`config.mk`:
```
export PLATFORM = asap7
export DESIGN_NAME = arbt_wrr
export DESIGN_NICKNAME = d
export VERILOG_FILES = /design/src/rtl/arbt_pkg.sv /design/src/rtl/arbt_rr_sel.sv /design/src/rtl/arbt_wrr.sv
export SDC_FILE = /design/constraint.sdc
export NUM_CORES = 1
export LEC_CHECK = 0
export BUFFER_PORTS_ARGS = -buffer_cell BUFx2_ASAP7_75t_R
export CAP_MARGIN = 10
export CORE_ASPECT_RATIO = 1.75
export CORE_MARGIN = 1
export CORE_UTILIZATION = 49
export CORNER = BC
export DETAILED_ROUTE_END_ITERATION = 10
export HOLD_SLACK_MARGIN = 15.0
export PLACE_DENSITY = 0.93
export SLEW_MARGIN = 40
export SYNTH_ARGS = -nofsm -noshare
export SYNTH_HDL_FRONTEND = slang
export SYNTH_SLANG_ARGS = --single-unit
```
`constraint.sdc`:
```
# times in ps, capacitances in fF
create_clock -name clk_i -period 381 [get_ports clk_i]
set_clock_uncertainty 20 [all_clocks]
set_input_delay 76.2 -clock clk_i [delete_from_list [all_inputs] [get_ports clk_i]]
set_output_delay 76.2 -clock clk_i [all_outputs]
set_load 10 [all_outputs]
```
`src/rtl/arbt_pkg.sv`:
```
// Shared types and helpers for the arbt arbiter family.
// Rotating first-set search used by the round-robin selectors.
package arbt_pkg;

  typedef enum logic {
    ARBT_IDLE,
    ARBT_PEND
  } arbt_state_t;

  localparam int unsigned ARBT_MAX_WIDTH = 64;
  localparam int unsigned ARBT_MAX_PW    = $clog2(ARBT_MAX_WIDTH);

  // width must be a power of two; returns start when nothing is set
  function automatic int unsigned arbt_rot_first(
    input logic [ARBT_MAX_WIDTH-1:0] req,
    input int unsigned               start,
    input int unsigned               width
  );
    int unsigned idx;
    logic        found;
    arbt_rot_first = start;
    found          = 1'b0;
    for (int unsigned k = 0; k < ARBT_MAX_WIDTH; k++) begin
      idx = (start + k) & (width - 1);
      if (!found && (k < width) && req[idx[ARBT_MAX_PW-1:0]]) begin
        arbt_rot_first = idx;
        found          = 1'b1;
      end
    end
  endfunction

endpackage

```
`src/rtl/arbt_rr_sel.sv`:
```
// Combinational rotating priority encoder: first request strictly after ptr_i, wrapping.
// Zero latency; no flow control of its own.
module arbt_rr_sel
  import arbt_pkg::*;
#(
  parameter  int unsigned WIDTH = 4,
  localparam int unsigned PW    = $clog2(WIDTH)
) (
  input  logic [WIDTH-1:0] req_i,
  input  logic [PW-1:0]    ptr_i,
  output logic [PW-1:0]    idx_o,
  output logic             vld_o
);

  logic [PW-1:0] start;

  assign start = ptr_i + PW'(1);
  assign idx_o = PW'(arbt_rot_first(ARBT_MAX_WIDTH'(req_i), 32'(start), WIDTH));
  assign vld_o = |req_i;

endmodule

```
`src/rtl/arbt_wrr.sv`:
```
// Weighted round-robin arbiter with registered grant/data; grant to output in one cycle.
// Holds data_o and blocks new grants while rdy_o is high and ack_i is low.
module arbt_wrr
  import arbt_pkg::*;
#(
  parameter int unsigned          DATA_WIDTH = 32,
  parameter int unsigned          ARBT_WIDTH = 4,
  parameter int unsigned          WGHT_WIDTH = 4,
  parameter logic [DATA_WIDTH-1:0] RESET_VAL = '0
) (
  input  logic                  clk_i,
  input  logic                  rst_ni,
  input  logic [DATA_WIDTH-1:0] data_i [0:ARBT_WIDTH-1],
  input  logic [ARBT_WIDTH-1:0] req_i,
  output logic [ARBT_WIDTH-1:0] gnt_o,
  input  logic [WGHT_WIDTH-1:0] wght_i [0:ARBT_WIDTH-1],
  output logic [DATA_WIDTH-1:0] data_o,
  output logic                  rdy_o,
  input  logic                  ack_i
);

  localparam int unsigned PW = $clog2(ARBT_WIDTH);

  if ((ARBT_WIDTH < 2) || ((ARBT_WIDTH & (ARBT_WIDTH - 1)) != 0) || (ARBT_WIDTH > ARBT_MAX_WIDTH))
  begin : g_bad_width
    $error("arbt_wrr: ARBT_WIDTH must be a power of two in [2, ARBT_MAX_WIDTH]");
  end
  if (WGHT_WIDTH < 1) begin : g_bad_wght
    $error("arbt_wrr: WGHT_WIDTH must be at least 1");
  end

  arbt_state_t           state_q;
  logic [PW-1:0]         ptr_q, ptr_d;
  logic [WGHT_WIDTH-1:0] cnt_q, cnt_d;
  logic [ARBT_WIDTH-1:0] gnt_q;
  logic [DATA_WIDTH-1:0] data_q;

  logic [PW-1:0] rr_idx;
  logic          rr_vld;
  logic          opp;
  logic          keep;
  logic [PW-1:0] sel_idx;

  arbt_rr_sel #(
    .WIDTH (ARBT_WIDTH)
  ) u_rr_sel (
    .req_i (req_i),
    .ptr_i (ptr_q),
    .idx_o (rr_idx),
    .vld_o (rr_vld)
  );

  assign opp = (state_q == ARBT_IDLE) || ack_i;

  // A non-requesting owner loses its leftover credit; weight 0 loads like weight 1.
  always_comb begin
    keep    = req_i[ptr_q] && (cnt_q != '0);
    sel_idx = keep ? ptr_q : rr_idx;
    ptr_d   = sel_idx;
    if (keep) begin
      cnt_d = cnt_q - WGHT_WIDTH'(1);
    end else if (wght_i[rr_idx] == '0) begin
      cnt_d = '0;
    end else begin
      cnt_d = wght_i[rr_idx] - WGHT_WIDTH'(1);
    end
  end

  always_ff @(posedge clk_i or negedge rst_ni) begin
    if (!rst_ni) begin
      state_q <= ARBT_IDLE;
      ptr_q   <= PW'(ARBT_WIDTH - 1);
      cnt_q   <= '0;
      gnt_q   <= '0;
      data_q  <= RESET_VAL;
    end else begin
      gnt_q <= '0;
      if (opp) begin
        if (rr_vld) begin
          state_q <= ARBT_PEND;
          ptr_q   <= ptr_d;
          cnt_q   <= cnt_d;
          gnt_q   <= ARBT_WIDTH'(1) << sel_idx;
          data_q  <= data_i[sel_idx];
        end else begin
          state_q <= ARBT_IDLE;
        end
      end
    end
  end

  assign gnt_o  = gnt_q;
  assign data_o = data_q;
  assign rdy_o  = (state_q == ARBT_PEND);

  a_gnt_onehot : assert property (@(posedge clk_i) disable iff (!rst_ni) $onehot0(gnt_o));
  a_rdy_rise   : assert property (@(posedge clk_i) disable iff (!rst_ni)
                                  $rose(rdy_o) |-> $past(opp && rr_vld));
  a_data_hold  : assert property (@(posedge clk_i) disable iff (!rst_ni)
                                  (rdy_o && !ack_i) |=> $stable(data_o));

endmodule

```
`asap7_excerpts/config.mk`:
```
# Excerpt of asap7/config.mk
# The design's config.mk overrides what is set with ?=.
export DONT_USE_CELLS          = *x1p*_ASAP7* *xp*_ASAP7*
export DONT_USE_CELLS          += SDF* ICG*
export MIN_ROUTING_LAYER       ?= M2
export MIN_CLK_ROUTING_LAYER   ?= M4
export MAX_ROUTING_LAYER       ?= M7
```
`asap7_excerpts/tech.lef`:
```
# Excerpt of asap7/lef/asap7_tech_1x_201209.lef
LAYER M1
  TYPE ROUTING ;
  DIRECTION VERTICAL ;
  PITCH 0.036 ;
  WIDTH 0.018 ;
END M1
LAYER M2
  TYPE ROUTING ;
  DIRECTION HORIZONTAL ;
  WIDTH 0.018 ;
  PITCH 0.045 0.036 ;
END M2
LAYER M3
  TYPE ROUTING ;
  DIRECTION VERTICAL ;
  PITCH 0.036 ;
  WIDTH 0.018 ;
END M3
LAYER M4
  TYPE ROUTING ;
  DIRECTION HORIZONTAL ;
  PITCH 0.048 ;
  WIDTH 0.024 ;
END M4
LAYER M5
  TYPE ROUTING ;
  DIRECTION VERTICAL ;
  PITCH 0.048 ;
  WIDTH 0.024 ;
END M5
LAYER M6
  TYPE ROUTING ;
  DIRECTION HORIZONTAL ;
  PITCH 0.064 ;
  WIDTH 0.032 ;
END M6
LAYER M7
  TYPE ROUTING ;
  DIRECTION VERTICAL ;
  PITCH 0.064 ;
  WIDTH 0.032 ;
  TYPE ROUTING ;
  DIRECTION VERTICAL ;
END M7
# Excerpt of asap7/lef/asap7sc7p5t_28_R_1x_220121a.lef
SITE asap7sc7p5t
  CLASS CORE ;
  SIZE 0.054 BY 0.270 ;
END asap7sc7p5t
```
`asap7_excerpts/setRC.tcl`:
```
# Excerpt of asap7/setRC.tcl
# Resistance in kohm and capacitance in fF, per um of wire. Final timing uses extracted values instead.
set_layer_rc -layer M2 -resistance 4.62311E-02 -capacitance 1.84542E-01
set_layer_rc -layer M3 -resistance 3.63251E-02 -capacitance 1.53955E-01
set_layer_rc -layer M4 -resistance 2.03083E-02 -capacitance 1.89434E-01
set_layer_rc -layer M5 -resistance 1.93005E-02 -capacitance 1.71593E-01
set_layer_rc -layer M6 -resistance 1.18619E-02 -capacitance 1.76146E-01
set_layer_rc -layer M7 -resistance 1.25311E-02 -capacitance 1.47030E-01
set_wire_rc -signal -resistance 3.23151E-02 -capacitance 1.73323E-01
set_wire_rc -clock -resistance 5.13971E-02 -capacitance 1.44549E-01
```
`asap7_excerpts/cells.lib`:
```
/* An excerpt, not the whole library; the values are those that the flow read. It holds, for a
   selection of cell families, the type with the most instances after synthesis (run 1). It also
   covers part of the worst setup path after synthesis (run 1). Some of that path's arcs have their
   delay table, with only the index points near the path's slews and loads. Of an arc's conditions,
   only those that set its delay on the path are kept. Further tables are examples, with their first
   few index points only. All files have the units and conditions of the first. Everything else is
   left out. */
/* asap7/lib/NLDM/asap7sc7p5t_AO_RVT_FF_nldm_211120.lib.gz */
library (asap7sc7p5t_AO_RVT_FF_nldm_211120) {
  delay_model : table_lookup;
  capacitive_load_unit (1,ff);
  leakage_power_unit : "1pW";
  time_unit : "1ps";
  voltage_unit : "1V";
  nom_temperature : 0;
  nom_voltage : 0.77;
  operating_conditions (PVT_0P77V_0C) {
    process : 1;
    temperature : 0;
    voltage : 0.77;
  }
  lu_table_template (delay_template_7x7_x1) {
    variable_1 : input_net_transition;
    variable_2 : total_output_net_capacitance;
  }
  cell (AO21x1_ASAP7_75t_R) {
    area : 0.08748;
    leakage_power () {
      value : 82.0151;
    }
    pin (Y) {
      direction : output;
      function : "(A1 * A2) + (B)";
      timing () {
        related_pin : "B";
        timing_sense : positive_unate;
        timing_type : combinational;
        when : "(!A1 * A2)";
        cell_rise (delay_template_7x7_x1) {
          index_1 ("5, 10, 20");
          index_2 ("0.72, 1.44, 2.88");
          values ( \
            "10.343, 12.4777, 16.3956", \
            "11.8318, 13.9384, 17.8686", \
            "13.9533, 16.1035, 20.0729" \
          );
        }
      }
    }
    pin (A1) {
      direction : input;
      capacitance : 0.620008;
    }
    pin (A2) {
      direction : input;
      capacitance : 0.634173;
    }
    pin (B) {
      direction : input;
      capacitance : 0.634463;
    }
  }
}
/* asap7/lib/NLDM/asap7sc7p5t_INVBUF_RVT_FF_nldm_220122.lib.gz */
library (asap7sc7p5t_INVBUF_RVT_FF_nldm_211120) {
  lu_table_template (delay_template_7x7_x1) {
    variable_1 : input_net_transition;
    variable_2 : total_output_net_capacitance;
  }
  cell (BUFx6f_ASAP7_75t_R) {
    area : 0.1458;
    pin (Y) {
      direction : output;
      function : "A";
      timing () {
        related_pin : "A";
        timing_sense : positive_unate;
        timing_type : combinational;
        cell_fall (delay_template_7x7_x1) {
          index_1 ("10, 20");
          index_2 ("2.88, 5.76, 11.52");
          values ( \
            "13.3651, 14.9841, 17.745", \
            "16.4406, 18.0847, 20.795" \
          );
        }
      }
    }
    pin (A) {
      direction : input;
      capacitance : 1.33316;
    }
  }
  cell (INVx1_ASAP7_75t_R) {
    area : 0.04374;
    leakage_power () {
      value : 32.6162;
    }
    pin (Y) {
      direction : output;
      function : "!A";
    }
    pin (A) {
      direction : input;
      capacitance : 0.683716;
    }
  }
}
/* asap7/lib/NLDM/asap7sc7p5t_OA_RVT_FF_nldm_211120.lib.gz */
library (asap7sc7p5t_OA_RVT_FF_nldm_211120) {
  lu_table_template (delay_template_7x7_x1) {
    variable_1 : input_net_transition;
    variable_2 : total_output_net_capacitance;
  }
  cell (OA211x2_ASAP7_75t_R) {
    area : 0.11664;
    pin (Y) {
      direction : output;
      function : "(A1 * B * C) + (A2 * B * C)";
      timing () {
        related_pin : "A2";
        timing_sense : positive_unate;
        timing_type : combinational;
        cell_rise (delay_template_7x7_x1) {
          index_1 ("5, 10");
          index_2 ("1.44, 2.88, 5.76");
          values ( \
            "18.9111, 21.8162, 26.5838", \
            "20.1129, 22.9737, 27.7527" \
          );
        }
      }
    }
    pin (A1) {
      direction : input;
      capacitance : 0.541166;
    }
    pin (A2) {
      direction : input;
      capacitance : 0.570419;
    }
    pin (B) {
      direction : input;
      capacitance : 0.437017;
    }
    pin (C) {
      direction : input;
      capacitance : 0.447261;
    }
  }
  cell (OA33x2_ASAP7_75t_R) {
    area : 0.1458;
    pin (Y) {
      direction : output;
      function : "(A1 * B1) + (A1 * B2) + (A1 * B3) + (A2 * B1) + (A2 * B2) + (A2 * B3) + (A3 * B1) + (A3 * B2) + (A3 * B3)";
      timing () {
        related_pin : "B3";
        timing_sense : positive_unate;
        timing_type : combinational;
        when : "(A1 * !A2 * !A3 * !B1 * !B2)";
        cell_fall (delay_template_7x7_x1) {
          index_1 ("5, 10");
          index_2 ("1.44, 2.88");
          values ( \
            "24.9647, 28.2674", \
            "26.2167, 29.5015" \
          );
        }
      }
    }
    pin (A1) {
      direction : input;
      capacitance : 0.578531;
    }
    pin (A2) {
      direction : input;
      capacitance : 0.549407;
    }
    pin (A3) {
      direction : input;
      capacitance : 0.613542;
    }
    pin (B1) {
      direction : input;
      capacitance : 0.612837;
    }
    pin (B2) {
      direction : input;
      capacitance : 0.593412;
    }
    pin (B3) {
      direction : input;
      capacitance : 0.648884;
    }
  }
}
/* asap7/lib/NLDM/asap7sc7p5t_SIMPLE_RVT_FF_nldm_211120.lib.gz */
library (asap7sc7p5t_SIMPLE_RVT_FF_nldm_250407) {
  lu_table_template (delay_template_7x7) {
    variable_1 : input_net_transition;
    variable_2 : total_output_net_capacitance;
  }
  power_lut_template (power_template_7x7) {
    variable_1 : input_transition_time;
    variable_2 : total_output_net_capacitance;
  }
  cell (AND2x2_ASAP7_75t_R) {
    area : 0.08748;
    cell_leakage_power : 91.3895;
    leakage_power () {
      value : 91.3895;
    }
    pin (Y) {
      direction : output;
      function : "(A * B)";
      timing () {
        related_pin : "B";
        timing_sense : positive_unate;
        timing_type : combinational;
        cell_fall (delay_template_7x7) {
          index_1 ("5, 10, 20");
          index_2 ("1.44, 2.88");
          values ( \
            "13.9294, 16.1726", \
            "15.5715, 17.8149", \
            "18.7696, 20.9977" \
          );
        }
      }
      internal_power () {
        related_pin : "B";
        rise_power (power_template_7x7) {
          index_1 ("5, 10");
          index_2 ("1.44, 2.88");
          values ( \
            "0.577474, 0.596758", \
            "0.568742, 0.585598" \
          );
        }
      }
    }
    pin (A) {
      direction : input;
      capacitance : 0.565527;
    }
    pin (B) {
      direction : input;
      capacitance : 0.577011;
    }
  }
  cell (NAND2x2_ASAP7_75t_R) {
    area : 0.1458;
    pin (Y) {
      direction : output;
      function : "(!A) + (!B)";
      timing () {
        related_pin : "B";
        timing_sense : negative_unate;
        timing_type : combinational;
        cell_rise (delay_template_7x7) {
          index_1 ("5, 10");
          index_2 ("2.88, 5.76, 11.52, 23.04");
          values ( \
            "8.44249, 12.4331, 20.1678, 35.4578", \
            "10.0419, 14.0515, 21.8378, 37.182" \
          );
        }
      }
    }
    pin (A) {
      direction : input;
      capacitance : 2.09909;
    }
    pin (B) {
      direction : input;
      capacitance : 2.22176;
    }
  }
}
```
==> Yosys cells after proc, flatten, opt, wreduce, memory -nomap -nowiden <==
Cells that the tools add are included.
{ "word_totals": {"inputBits": 151, "output_inout_bits": 37, "ff_bits": 43} }
{ "classes": {"n_bitwise": 3, "n_mux": 28, "order_cmp": 7, "n_shift": 1, "reduce_logical": 12, "n_addsub": 6} }
{ "op_table": {"columns": ["cell", "count"], "rows": [
  ["binary-select mux 32 bit (select 2 bit)", 1],
  ["2-to-1 mux 32 bit", 2],
  ["less-than comparator 2 x 7 -> 1 bit, second input constant", 4],
  ["2-to-1 mux 4 bit", 6],
  ["binary-select mux 1 bit (select 2 bit)", 5],
  ["2-to-1 mux 1 bit", 9],
  ["binary-select mux 4 bit (select 2 bit)", 1],
  ["2-to-1 mux 2 bit", 4],
  ["subtractor 4 x 1 -> 4 bit, second input constant", 2],
  ["greater-or-equal comparator 3 bit, second input constant", 2],
  ["NOT 2 -> 3 bit", 2],
  ["adder 2 x 1 -> 2 bit, second input constant", 2],
  ["adder 2 bit, second input constant", 2],
  ["logical AND 1 bit", 4],
  ["zero test 4 bit", 1],
  ["nonzero test 4 bit", 1],
  ["OR reduction 4 bit", 1],
  ["<< shifter 1 x 2 -> 4 bit, first input constant", 1],
  ["zero test 1 bit", 3],
  ["less-than comparator 2 x 3 -> 1 bit, second input constant", 1],
  ["AND reduction 2 bit", 1],
  ["logical OR 1 bit", 1],
  ["NOT 1 bit", 1]
]} }

==> Longest topological paths before layout <==
Gate-level depths: netlist (run 1).
{ "depth": {"ltp_word": 20, "depth_mapped": 12} }

==> Modules after synthesis <==
From an unflattened synthesis (run 1), not the netlist that was laid out.
{ "unflattened": {"hier_cells": 411, "area_unflattened_um2": 50.345} }
{ "by_module_without_submodules": {"columns": ["mod", "cells_per_inst", "n_inst", "area_each_um2"], "rows": [
  ["arbt_wrr", 395, 1, 48.814],
  ["arbt_rr_sel", 16, 1, 1.531]
]} }

==> Worst setup path before layout (run 1) <==
OpenSTA, ideal clock, no wires.
{ "synth_timing": {"path_kind": "input to register", "start": "input port req_i[2]", "end": "register data_q[4], in the netlist data_o[4]", "stages": 10, "slack_ps": 86.5, "setup_ps": 14.8, "arrival_ps": 259.6, "cell_sequence": "AND2x2 > OA33x2 > BUFx6f > NAND2x2 > AO22x2 > BUFx2 > BUFx2 > AO21x1 > OA211x2 > AO21x1"} }
{ "synth_between": {"elab_chain_cells": 17} }
{ "synth_lines": {"columns": ["element", "line", "text"], "rows": [
  ["start, declared", "arbt_wrr.sv:14", "input logic [ARBT_WIDTH-1:0] req_i,"],
  ["binary-select mux 1 bit (select 2 bit)", "arbt_pkg.sv:25", "if (!found && (k < width) && req[idx[ARBT_MAX_PW-1:0]]) begin"],
  ["2-to-1 mux 1 bit (not written as such)", "arbt_pkg.sv:25", null],
  ["2-to-1 mux 1 bit", "arbt_pkg.sv:25", null],
  ["zero test 1 bit", "arbt_pkg.sv:25", null],
  ["logical AND 1 bit", "arbt_pkg.sv:25", null],
  ["2-to-1 mux 1 bit", "arbt_pkg.sv:25", null],
  ["zero test 1 bit", "arbt_pkg.sv:25", null],
  ["logical AND 1 bit", "arbt_pkg.sv:25", null],
  ["2-to-1 mux 1 bit", "arbt_pkg.sv:25", null],
  ["zero test 1 bit", "arbt_pkg.sv:25", null],
  ["logical AND 1 bit", "arbt_pkg.sv:25", null],
  ["2-to-1 mux 2 bit", "arbt_pkg.sv:25", null],
  ["2-to-1 mux 2 bit", "arbt_wrr.sv:58", "sel_idx = keep ? ptr_q : rr_idx;"],
  ["NOT 2 -> 3 bit (not written as such)", "arbt_wrr.sv:84", "data_q <= data_i[sel_idx];"],
  ["binary-select mux 32 bit (select 2 bit)", "arbt_wrr.sv:84", null],
  ["2-to-1 mux 32 bit (not written as such) (2 in a row)", "arbt_wrr.sv:84", null],
  ["end signal, assigned", "arbt_wrr.sv:84", null],
  ["end, declared", "arbt_wrr.sv:36", "logic [DATA_WIDTH-1:0] data_q;"]
]} }
Parallel ways exist; a longest one is shown, timed or not. The select of a mux whose other input is x is not followed.
A chain may end at the register's enable or synchronous reset.

==> Worst setup path after layout (run 1) <==
{ "layout_timing": {"start": "register ptr_q[0]", "end": "register data_q[31], in the netlist data_o[31]"} }
{ "layout_between": {"elab_chain_cells": 18} }
{ "layout_lines": {"columns": ["element", "line", "text"], "rows": [
  ["start, declared", "arbt_wrr.sv:33", "logic [PW-1:0] ptr_q, ptr_d;"],
  ["start signal, assigned", "arbt_wrr.sv:72", "ptr_q <= PW'(ARBT_WIDTH - 1);"],
  ["start signal, assigned", "arbt_wrr.sv:81", "ptr_q <= ptr_d;"],
  ["parallel branches: the longest is 13 deep, another holds adder 2 x 1 -> 2 bit", null, null],
  ["2-to-1 mux 2 bit (*)", "arbt_wrr.sv:58", null],
  ["NOT 2 -> 3 bit (not written as such) (*)", "arbt_wrr.sv:84", null],
  ["binary-select mux 32 bit (select 2 bit) (*)", "arbt_wrr.sv:84", null],
  ["2-to-1 mux 32 bit (not written as such) (*) (2 in a row)", "arbt_wrr.sv:84", null]
]} }
Mark *: on every way between the ends. The select of a mux whose other input is x is not followed.

==> Cells and area after synthesis (run 1), for the excerpt's cell types <==
{ "synth_cell_usage": {"columns": ["cell_type", "count", "area_um2"], "rows": [
  ["AND2x2", 101, 8.835],
  ["AO21x1", 77, 6.736],
  ["INVx1", 49, 2.143],
  ["OA211x2", 34, 3.966],
  ["BUFx6f", 9, 1.312],
  ["NAND2x2", 1, 0.146],
  ["OA33x2", 1, 0.146],
  ["types not in the excerpt (25)", 158, 27.848],
  ["all cells", 430, 51.132]
]} }

==> Worst setup path after synthesis (run 1), arc by arc <==
OpenSTA, ideal clock, no wires.
{ "synth_launch": {"path_kind": "input to register", "input_arrival_ps": 76.2} }
{ "synth_arcs": {"columns": ["cell_type", "arc", "edges", "in_slew_ps", "load_fF", "arc_delay_ps"], "rows": [
  ["AND2x2", "B->Y", "fall->fall", 0.0, 0.65, 11.1],
  ["OA33x2", "B3->Y", "fall->fall", 5.4, 1.33, 24.8],
  ["BUFx6f", "A->Y", "fall->fall", 11.8, 7.29, 16.3],
  ["NAND2x2", "B->Y", "fall->rise", 9.7, 9.09, 18.4],
  ["AO22x2", "B1->Y", "rise->rise", 33.1, 2.49, 22.2],
  ["BUFx2", "A->Y", "rise->rise", 12.4, 6.00, 21.8],
  ["BUFx2", "A->Y", "rise->rise", 20.7, 6.34, 24.4],
  ["AO21x1", "A2->Y", "rise->rise", 21.9, 0.57, 15.7],
  ["OA211x2", "A2->Y", "rise->rise", 7.3, 0.63, 17.8],
  ["AO21x1", "B->Y", "rise->rise", 8.1, 0.62, 11.0]
]} }
{ "synth_capture": {"arrival_ps": 259.6, "required_time_ps": 346.2, "slack_ps": 86.5} }

==> results of run 1 <==
## logic make-up after synthesis
kind of cell    count (synthesis)  share of synthesized area, %
flops                          43                          31.9
buf+inv                        82                          10.3
xor+xnor                        1                         0.342
other cells                     1                        0.0855
simple gates                  162                          27.9
compound gates                141                          29.6
## worst reg2reg max path: stages, from the launching register on
cell	delay (ps)
DFFASRHQNx1	72
XOR2x1	32
AO21x1	35
NAND2x2	32
AOI22x1	30
BUFx6f	27
AND2x2	34
OR3x1	19
OA211x2	26
AO21x1	17
## state kept, by name, summed over array words and instances (netlist names)
name and count:
data_o 32, rdy_o 1, ptr_q 2, gnt_o 4
cnt_q 4
## cell type report
type	instances	area, µm²
fillers	585	33.3
tie cells	43	1.88
well taps	98	2.86
multi-input cells	304	29.5
flip-flops and latches	43	16.3
repair buffers	194	14.5
clock buffers	8	0.889
inverters	50	2.20
## routing by layer
metal / GRT usage (%) / vias up / share of wire, %
M6: 0 / 0 / 0
M7: 0 / - / 0
M5: 8.06 / 0 / 10
M3: 25.1 / 416 / 51
M2: 20.8 / 2522 / 28
M1: - / 1838 / -
M4: 3.36 / 130 / 10
## stage by stage
step | power, mW | instances | util (%)
detailed placement | 1.95 | 732 | 66.3
CTS | 2.06 | 740 | 67.2
global placement | 1.92 | 732 | 66.3
global route | 2.13 | 740 | 67.2
finish | 2.06 | 740 | 67.2
floorplan | 1.80 | 472 | -
## placed cells by master, fill, tap and decap left out, drive strengths merged, types with 5 or more instances in the layout
| cell | Yosys | routed |
|---|---|---|
| BUF | 32 | 202 |
| AND2 | 101 | 101 |
| AO21 | 78 | 78 |
| INV | 50 | 50 |
| DFFASRHQN | 43 | 43 |
| TIEHI | 1 | 43 |
| OR3 | 35 | 35 |
| OA211 | 34 | 34 |
| AND3 | 15 | 15 |
| AO211 | 5 | 5 |
## path summary, 6_finish.rpt
kind,startpoint,end,slack (ps),cells past startpoint
worst max-delay path,ptr_q[0]$_DFFE_PN1P_,data_o[31]$_DFFE_PN0P_,34,9
worst min-delay path,data_o[6]$_DFFE_PN0P_,data_o[6]$_DFFE_PN0P_,28,2
worst max register to register,ptr_q[0]$_DFFE_PN1P_,data_o[31]$_DFFE_PN0P_,34,9
worst min register to register,data_o[6]$_DFFE_PN0P_,data_o[6]$_DFFE_PN0P_,28,2
max in group asynchronous,rst_ni,ptr_q[0]$_DFFE_PN1P_,244,1
min in group asynchronous,rst_ni,data_o[19]$_DFFE_PN0P_,35,1
## power by group through the flow
stage / clock network (mW) / logic [mW] / registers (mW)
3_3_place_gp: 0 / 1.58 / 0.339
6_report: 0.111 / 1.62 / 0.336
2_1_floorplan: 0 / 1.48 / 0.325
5_1_grt: 0.116 / 1.67 / 0.340
3_5_place_dp: 0 / 1.61 / 0.341
4_1_cts: 0.112 / 1.61 / 0.336
==> reports/results.tsv, run 1 <==
metric	value	unit
status	finished clean	
core area	101	µm²
Worst path max stage delay	72	ps
CTS Buf Count	5	
Crit. End Element	flop	
CTS tree	done	
Syn Area/Cell	0.119	µm²
Post-Syn Area	51.1	µm²
count of different cell masters after synthesis	32	
post-route ant nets	0	
RSZ-0062 raised after global routing	no	
Hold Crit Class	reg2reg	
slew margin rel.	52.1	%
Place WS	35.8	ps
crit path buf inv count	1	
fin. max-slew vios	0	
die width	9.72	µm
Starting Density	50.4	%
htree depth	2	
Fmax	2880	MHz
DR DRC count	0	
maximum fanout along the worst path	31	
num rows	49	
Clk pwr share	5.4	%
grt ovf	0	
IO Count	188	
actual slew at the worst max-slew pin	153	ps
Slowest cell on crit path	DFFASRHQNx1	
post-synthesis register bit count	43	
DR iter-0 viols	120	
HPWL Detailed	1150	µm
Root Driver	BUFx4	
Buffers on Ports	187	
part of the power in registers	16.3	%
Hold WS	28.0	ps
dominant cell by count in the synthesized netlist	AND2x2	
Post-CTS Setup Bufs	0	
Most common cell on crit path	AO21x1	
Peak supply drop	7130	µV
drt pass-1 iters	4	
Die Area	151	µm²
cell-internal power	1.09	mW
largest net degree at the start of global routing	45	
total of max-cap violations	0	
final RePlAce weighted congestion	0.604	
Final Hold Fails	0	
via count of the first global-routing pass	4955	
M3 WL	732	µm
ys flop type	DFFASRHQNx1	
yosys warns	1	
Fin Setup TNS	0	ps
sequential fraction of the synthesis area	31.9	%
switch share	46.9	%
CP delay by family, top	compound AO/OA/AOI/OAI gates	
hold buffer count at cts	0	
M4 routed WL	147	µm
Synth area leader	DFFASRHQNx1	
first-pass GRT wire length	2300	µm
pwr/cell area	30300	nW/µm²
clock transition at the registers of the reported paths	18	ps
gr usage total	11.7	%
final WL	1440	µm
share of cells above drive strength 1	55.3	%
crit-path cells	XOR2x1 > AO21x1 > NAND2x2 > AOI22x1 > BUFx6f > AND2x2 > OR3x1 > OA211x2 > AO21x1	
post_cts resized	0	
Syn-to-layout area delta	33.3	%
Setup WS post-layout	33.5	ps
Ant. Diodes	0	
Clock Latency Late Sink	42	ps
Wirelength per Cell	1.95	µm
top cells by count, synth	AND2x2, AO21x1, INVx1	
Die Y	15.5	µm
critical path arrival	366	ps
WP data required	400	ps
Yosys top cell area share	31.9	%
Switching Power	969	µW
Clock Sink Count	43	
Setup Viol. Count Final	0	
Synth async-reset ratio	100	%
Final period util	91.2	%
synth top area cells	DFFASRHQNx1, AND2x2, AO21x1, OA211x2, OR3x1	
final instance area	68.1	µm²
Vias/cell	6.63	
CP startpoint kind	flop	
Logic pwr share	78.3	%
Cell Area, Placed	67.3	µm²
WL M2	410	µm
crit path time final	347	ps
Nets	792	
Mapped Cells	430	
DR vias	4906	
LEAKAGE	37.8	nW
Setup CP Type	reg2reg	
Max clock buf depth	2	
Power figures use the tool's default switching activity.
==> run 2, diff against run 1 <==
Settings changed: ABC_AREA from default to 1, CORE_MARGIN 1 to default, CORE_UTILIZATION 49 to 52, PLACE_DENSITY 0.93 to 0.94, TNS_END_PERCENT from default to 20.
==> run 2 against run 1 <==
Compared with the run above: clock-buffer cell count is 1 lower; synthesized area is 24% higher; sequential cell count did not move; critical path type unchanged.
==> reports/results.tsv, run 2 <==
metric	value	unit	change
Nets	897		was 792
crit-path cells	INVx3 > NAND2x1 > AOI21x1 > INVx1 > NAND2x2 > NOR2x2 > NAND2x2 > OAI21x1 > NAND2x1 > AO21x2 > BUFx6f > OAI21x1 > OA21x2 > AOI21x1		was XOR2x1 > AO21x1 > NAND2x2 > AOI22x1 > BUFx6f > AND2x2 > OR3x1 > OA211x2 > AO21x1
yosys warns	1		unchanged
filler cell count	623		was 585
critical path arrival	374	ps	was 366 ps
ys flop type	DFFASRHQNx1		unchanged
final WL	1560	µm	was 1440 µm
fin. max-slew vios	0		unchanged
Syn-to-layout area delta	27.1	%	was 33.3%
crit path time final	365	ps	was 347 ps
M2 Resource Use GR	20.8	%	about the same
Final Hold Fails	0		unchanged
Root Driver	BUFx4		unchanged
Worst path max stage delay	56	ps	was 72 ps
max reg flops	32		unchanged
Wirelength per Cell	1.83	µm	was 1.95 µm
Hold Crit Class	in2reg		was reg2reg
IO Count	188		unchanged
Buffers on Ports	187		unchanged
Die Y	16.6	µm	was 15.5 µm
Starting Density	53.4	%	was 50.4%
maximum fanout along the worst path	45		was 31
Fmax	2740	MHz	was 2880 MHz
Final period util	95.8	%	was 91.2%
count of different cell masters after synthesis	26		was 32
M3 usage	24.6	%	was 25.1%
Syn Area/Cell	0.120	µm²	was 0.119 µm²
total of max-cap violations	0		unchanged
hold path start	data_i[125]		was data_o[6]$_DFFE_PN0P_
num rows	53		was 49
M4 Usage GRT	2.05	%	was 3.36%
grt ovf	0		unchanged
Crit. End Element	flop		unchanged
synth top area cells	DFFASRHQNx1, OAI21x1, AOI21x1, NOR2x1, OA21x2		was DFFASRHQNx1, AND2x2, AO21x1, OA211x2, OR3x1
Setup Viol. Count Final	0		unchanged
Post-Syn Area	63.5	µm²	was 51.1 µm²
die width	10.4	µm	was 9.72 µm
Fin Setup TNS	0	ps	unchanged
dominant cell by count in the synthesized netlist	OAI21x1		was AND2x2
DR DRC count	0		unchanged
Yosys top cell area share	25.7	%	was 31.9%
Ant. Diodes	0		unchanged
status	finished clean		unchanged
CP startpoint kind	flop		unchanged
HPWL Detailed	1290	µm	was 1150 µm
htree depth	2		unchanged
crit path buf inv count	3		was 1
final instance area	80.7	µm²	was 68.1 µm²
actual slew at the worst max-slew pin	153	ps	about the same
core area	119	µm²	was 101 µm²
sequential fraction of the synthesis area	25.7	%	was 31.9%
hold buffer count at cts	0		unchanged
Setup CP Type	reg2reg		unchanged
slew margin rel.	52.2	%	was 52.1%
CTS Buf Count	5		unchanged
DR vias	5459		was 4906
top cells by count, synth	OAI21x1, NOR2x1, OA21x2		was AND2x2, AO21x1, INVx1
post_cts resized	0		unchanged
Max clock buf depth	2		unchanged
gr usage total	11.1	%	was 11.7%
drt pass-1 iters	4		unchanged
largest net degree at the start of global routing	58		was 45
Post-CTS Setup Bufs	0		unchanged
Synth async-reset ratio	100	%	unchanged
commonest non-fill, non-tap cells in the layout	BUFx2, OAI21x1, NOR2x1		was BUFx2, AND2x2, AO21x1
Synth area leader	DFFASRHQNx1		unchanged
Crit. Startpoint	ptr_q[0]$_DFFE_PN1P_		unchanged
Vias/cell	6.40		was 6.63
WP data required	390	ps	was 400 ps
Clock Latency Late Sink	43	ps	was 42 ps
share of cells above drive strength 1	41.9	%	was 55.3%
CP delay by family, top	compound AO/OA/AOI/OAI gates		unchanged
Die Area	172	µm²	was 151 µm²
layer with the highest usage	M3		unchanged
DR iter-0 viols	103		was 120
post-synthesis register bit count	43		unchanged
CTS tree	done		unchanged
via count of the first global-routing pass	5532		was 4955
final RePlAce weighted congestion	0.566		was 0.604
RSZ-0062 raised after global routing	no		unchanged
Clock Sink Count	43		unchanged
post-route ant nets	0		unchanged
first-pass GRT wire length	2530	µm	was 2300 µm
Slowest cell on crit path	DFFASRHQNx1		unchanged
commonest non-fill, non-tap cell in the layout	BUFx2		unchanged
Cell Area, Placed	79.5	µm²	was 67.3 µm²
Mapped Cells	528		was 430
worst reg2reg path startpoint	ptr_q[0]$_DFFE_PN1P_		unchanged
clock transition at the registers of the reported paths	20	ps	was 18 ps
[run 2: per-stage QoR]
step | setup slack (ps) | std cells | utilization (%) | hold WS, ps
finish | 16.1 | 853 | 67.8 | 25.1
global route | 10.5 | 853 | 67.8 | 23.3
CTS | 15.1 | 851 | 67.6 | 24.6
detailed placement | 17.2 | 843 | 66.8 | 27.9
global placement | 25.3 | 843 | 66.8 | 27.2
floorplan | 52.2 | 570 | - | 29.6
[run 2: layout make-up]
cell class / instances / area (µm²) / area share, %
clock inverters: 1 / 0.0875 / 0.108
tie cells: 43 / 1.88 / 2.33
multi-input cells: 384 / 40.2 / 49.7
clock buffers: 7 / 0.860 / 1.07
well taps: 106 / 3.09 / 3.83
repair buffers: 203 / 15.3 / 19.0
flip-flops and latches: 43 / 16.3 / 20.2
inverters: 66 / 3.02 / 3.74
[run 2: worst paths after layout]
check                                         end  slack, ps  cells after the start
setup reg to reg           data_o[11]$_DFFE_PN0P_         16                     14
hold / removal             data_o[29]$_DFFE_PN0P_         25                      3
hold reg to reg            data_o[31]$_DFFE_PN0P_         28                      3
setup / recovery           data_o[11]$_DFFE_PN0P_         16                     14
min in group asynchronous  data_o[23]$_DFFE_PN0P_         33                      1
max in group asynchronous    ptr_q[1]$_DFFE_PN1P_        244                      1
[run 2: routing by layer]
metal | share of wire [%] | wire, µm
M4 | 8.7 | 135
M2 | 29 | 455
M7 | 0 | 0
M5 | 9.2 | 144
M3 | 53 | 824
M6 | 0 | 0
[run 2: tightest hold or removal path: cells and delay by family]
kind            cells  cell delay [ps]
compound gates      2               15
buf+inv             1               11
[run 2: kinds of logic (layout without fill, tap and decap cells)]
kind of cell           after synthesis  count (layout)  synth area share, %
AO/OA/AOI/OAI                      237             237                 41.6
XOR/XNOR                             3               3                0.781
buffers and inverters              100             277                 11.0
flip-flops                          43              43                 25.7
other                                1              43               0.0689
AND/OR/NAND/NOR                    144             144                 20.8
Power of run 2 is left out: the tool's default activity adds up to more than one toggle a clock period on the data nets, which glitch-free logic cannot reach.
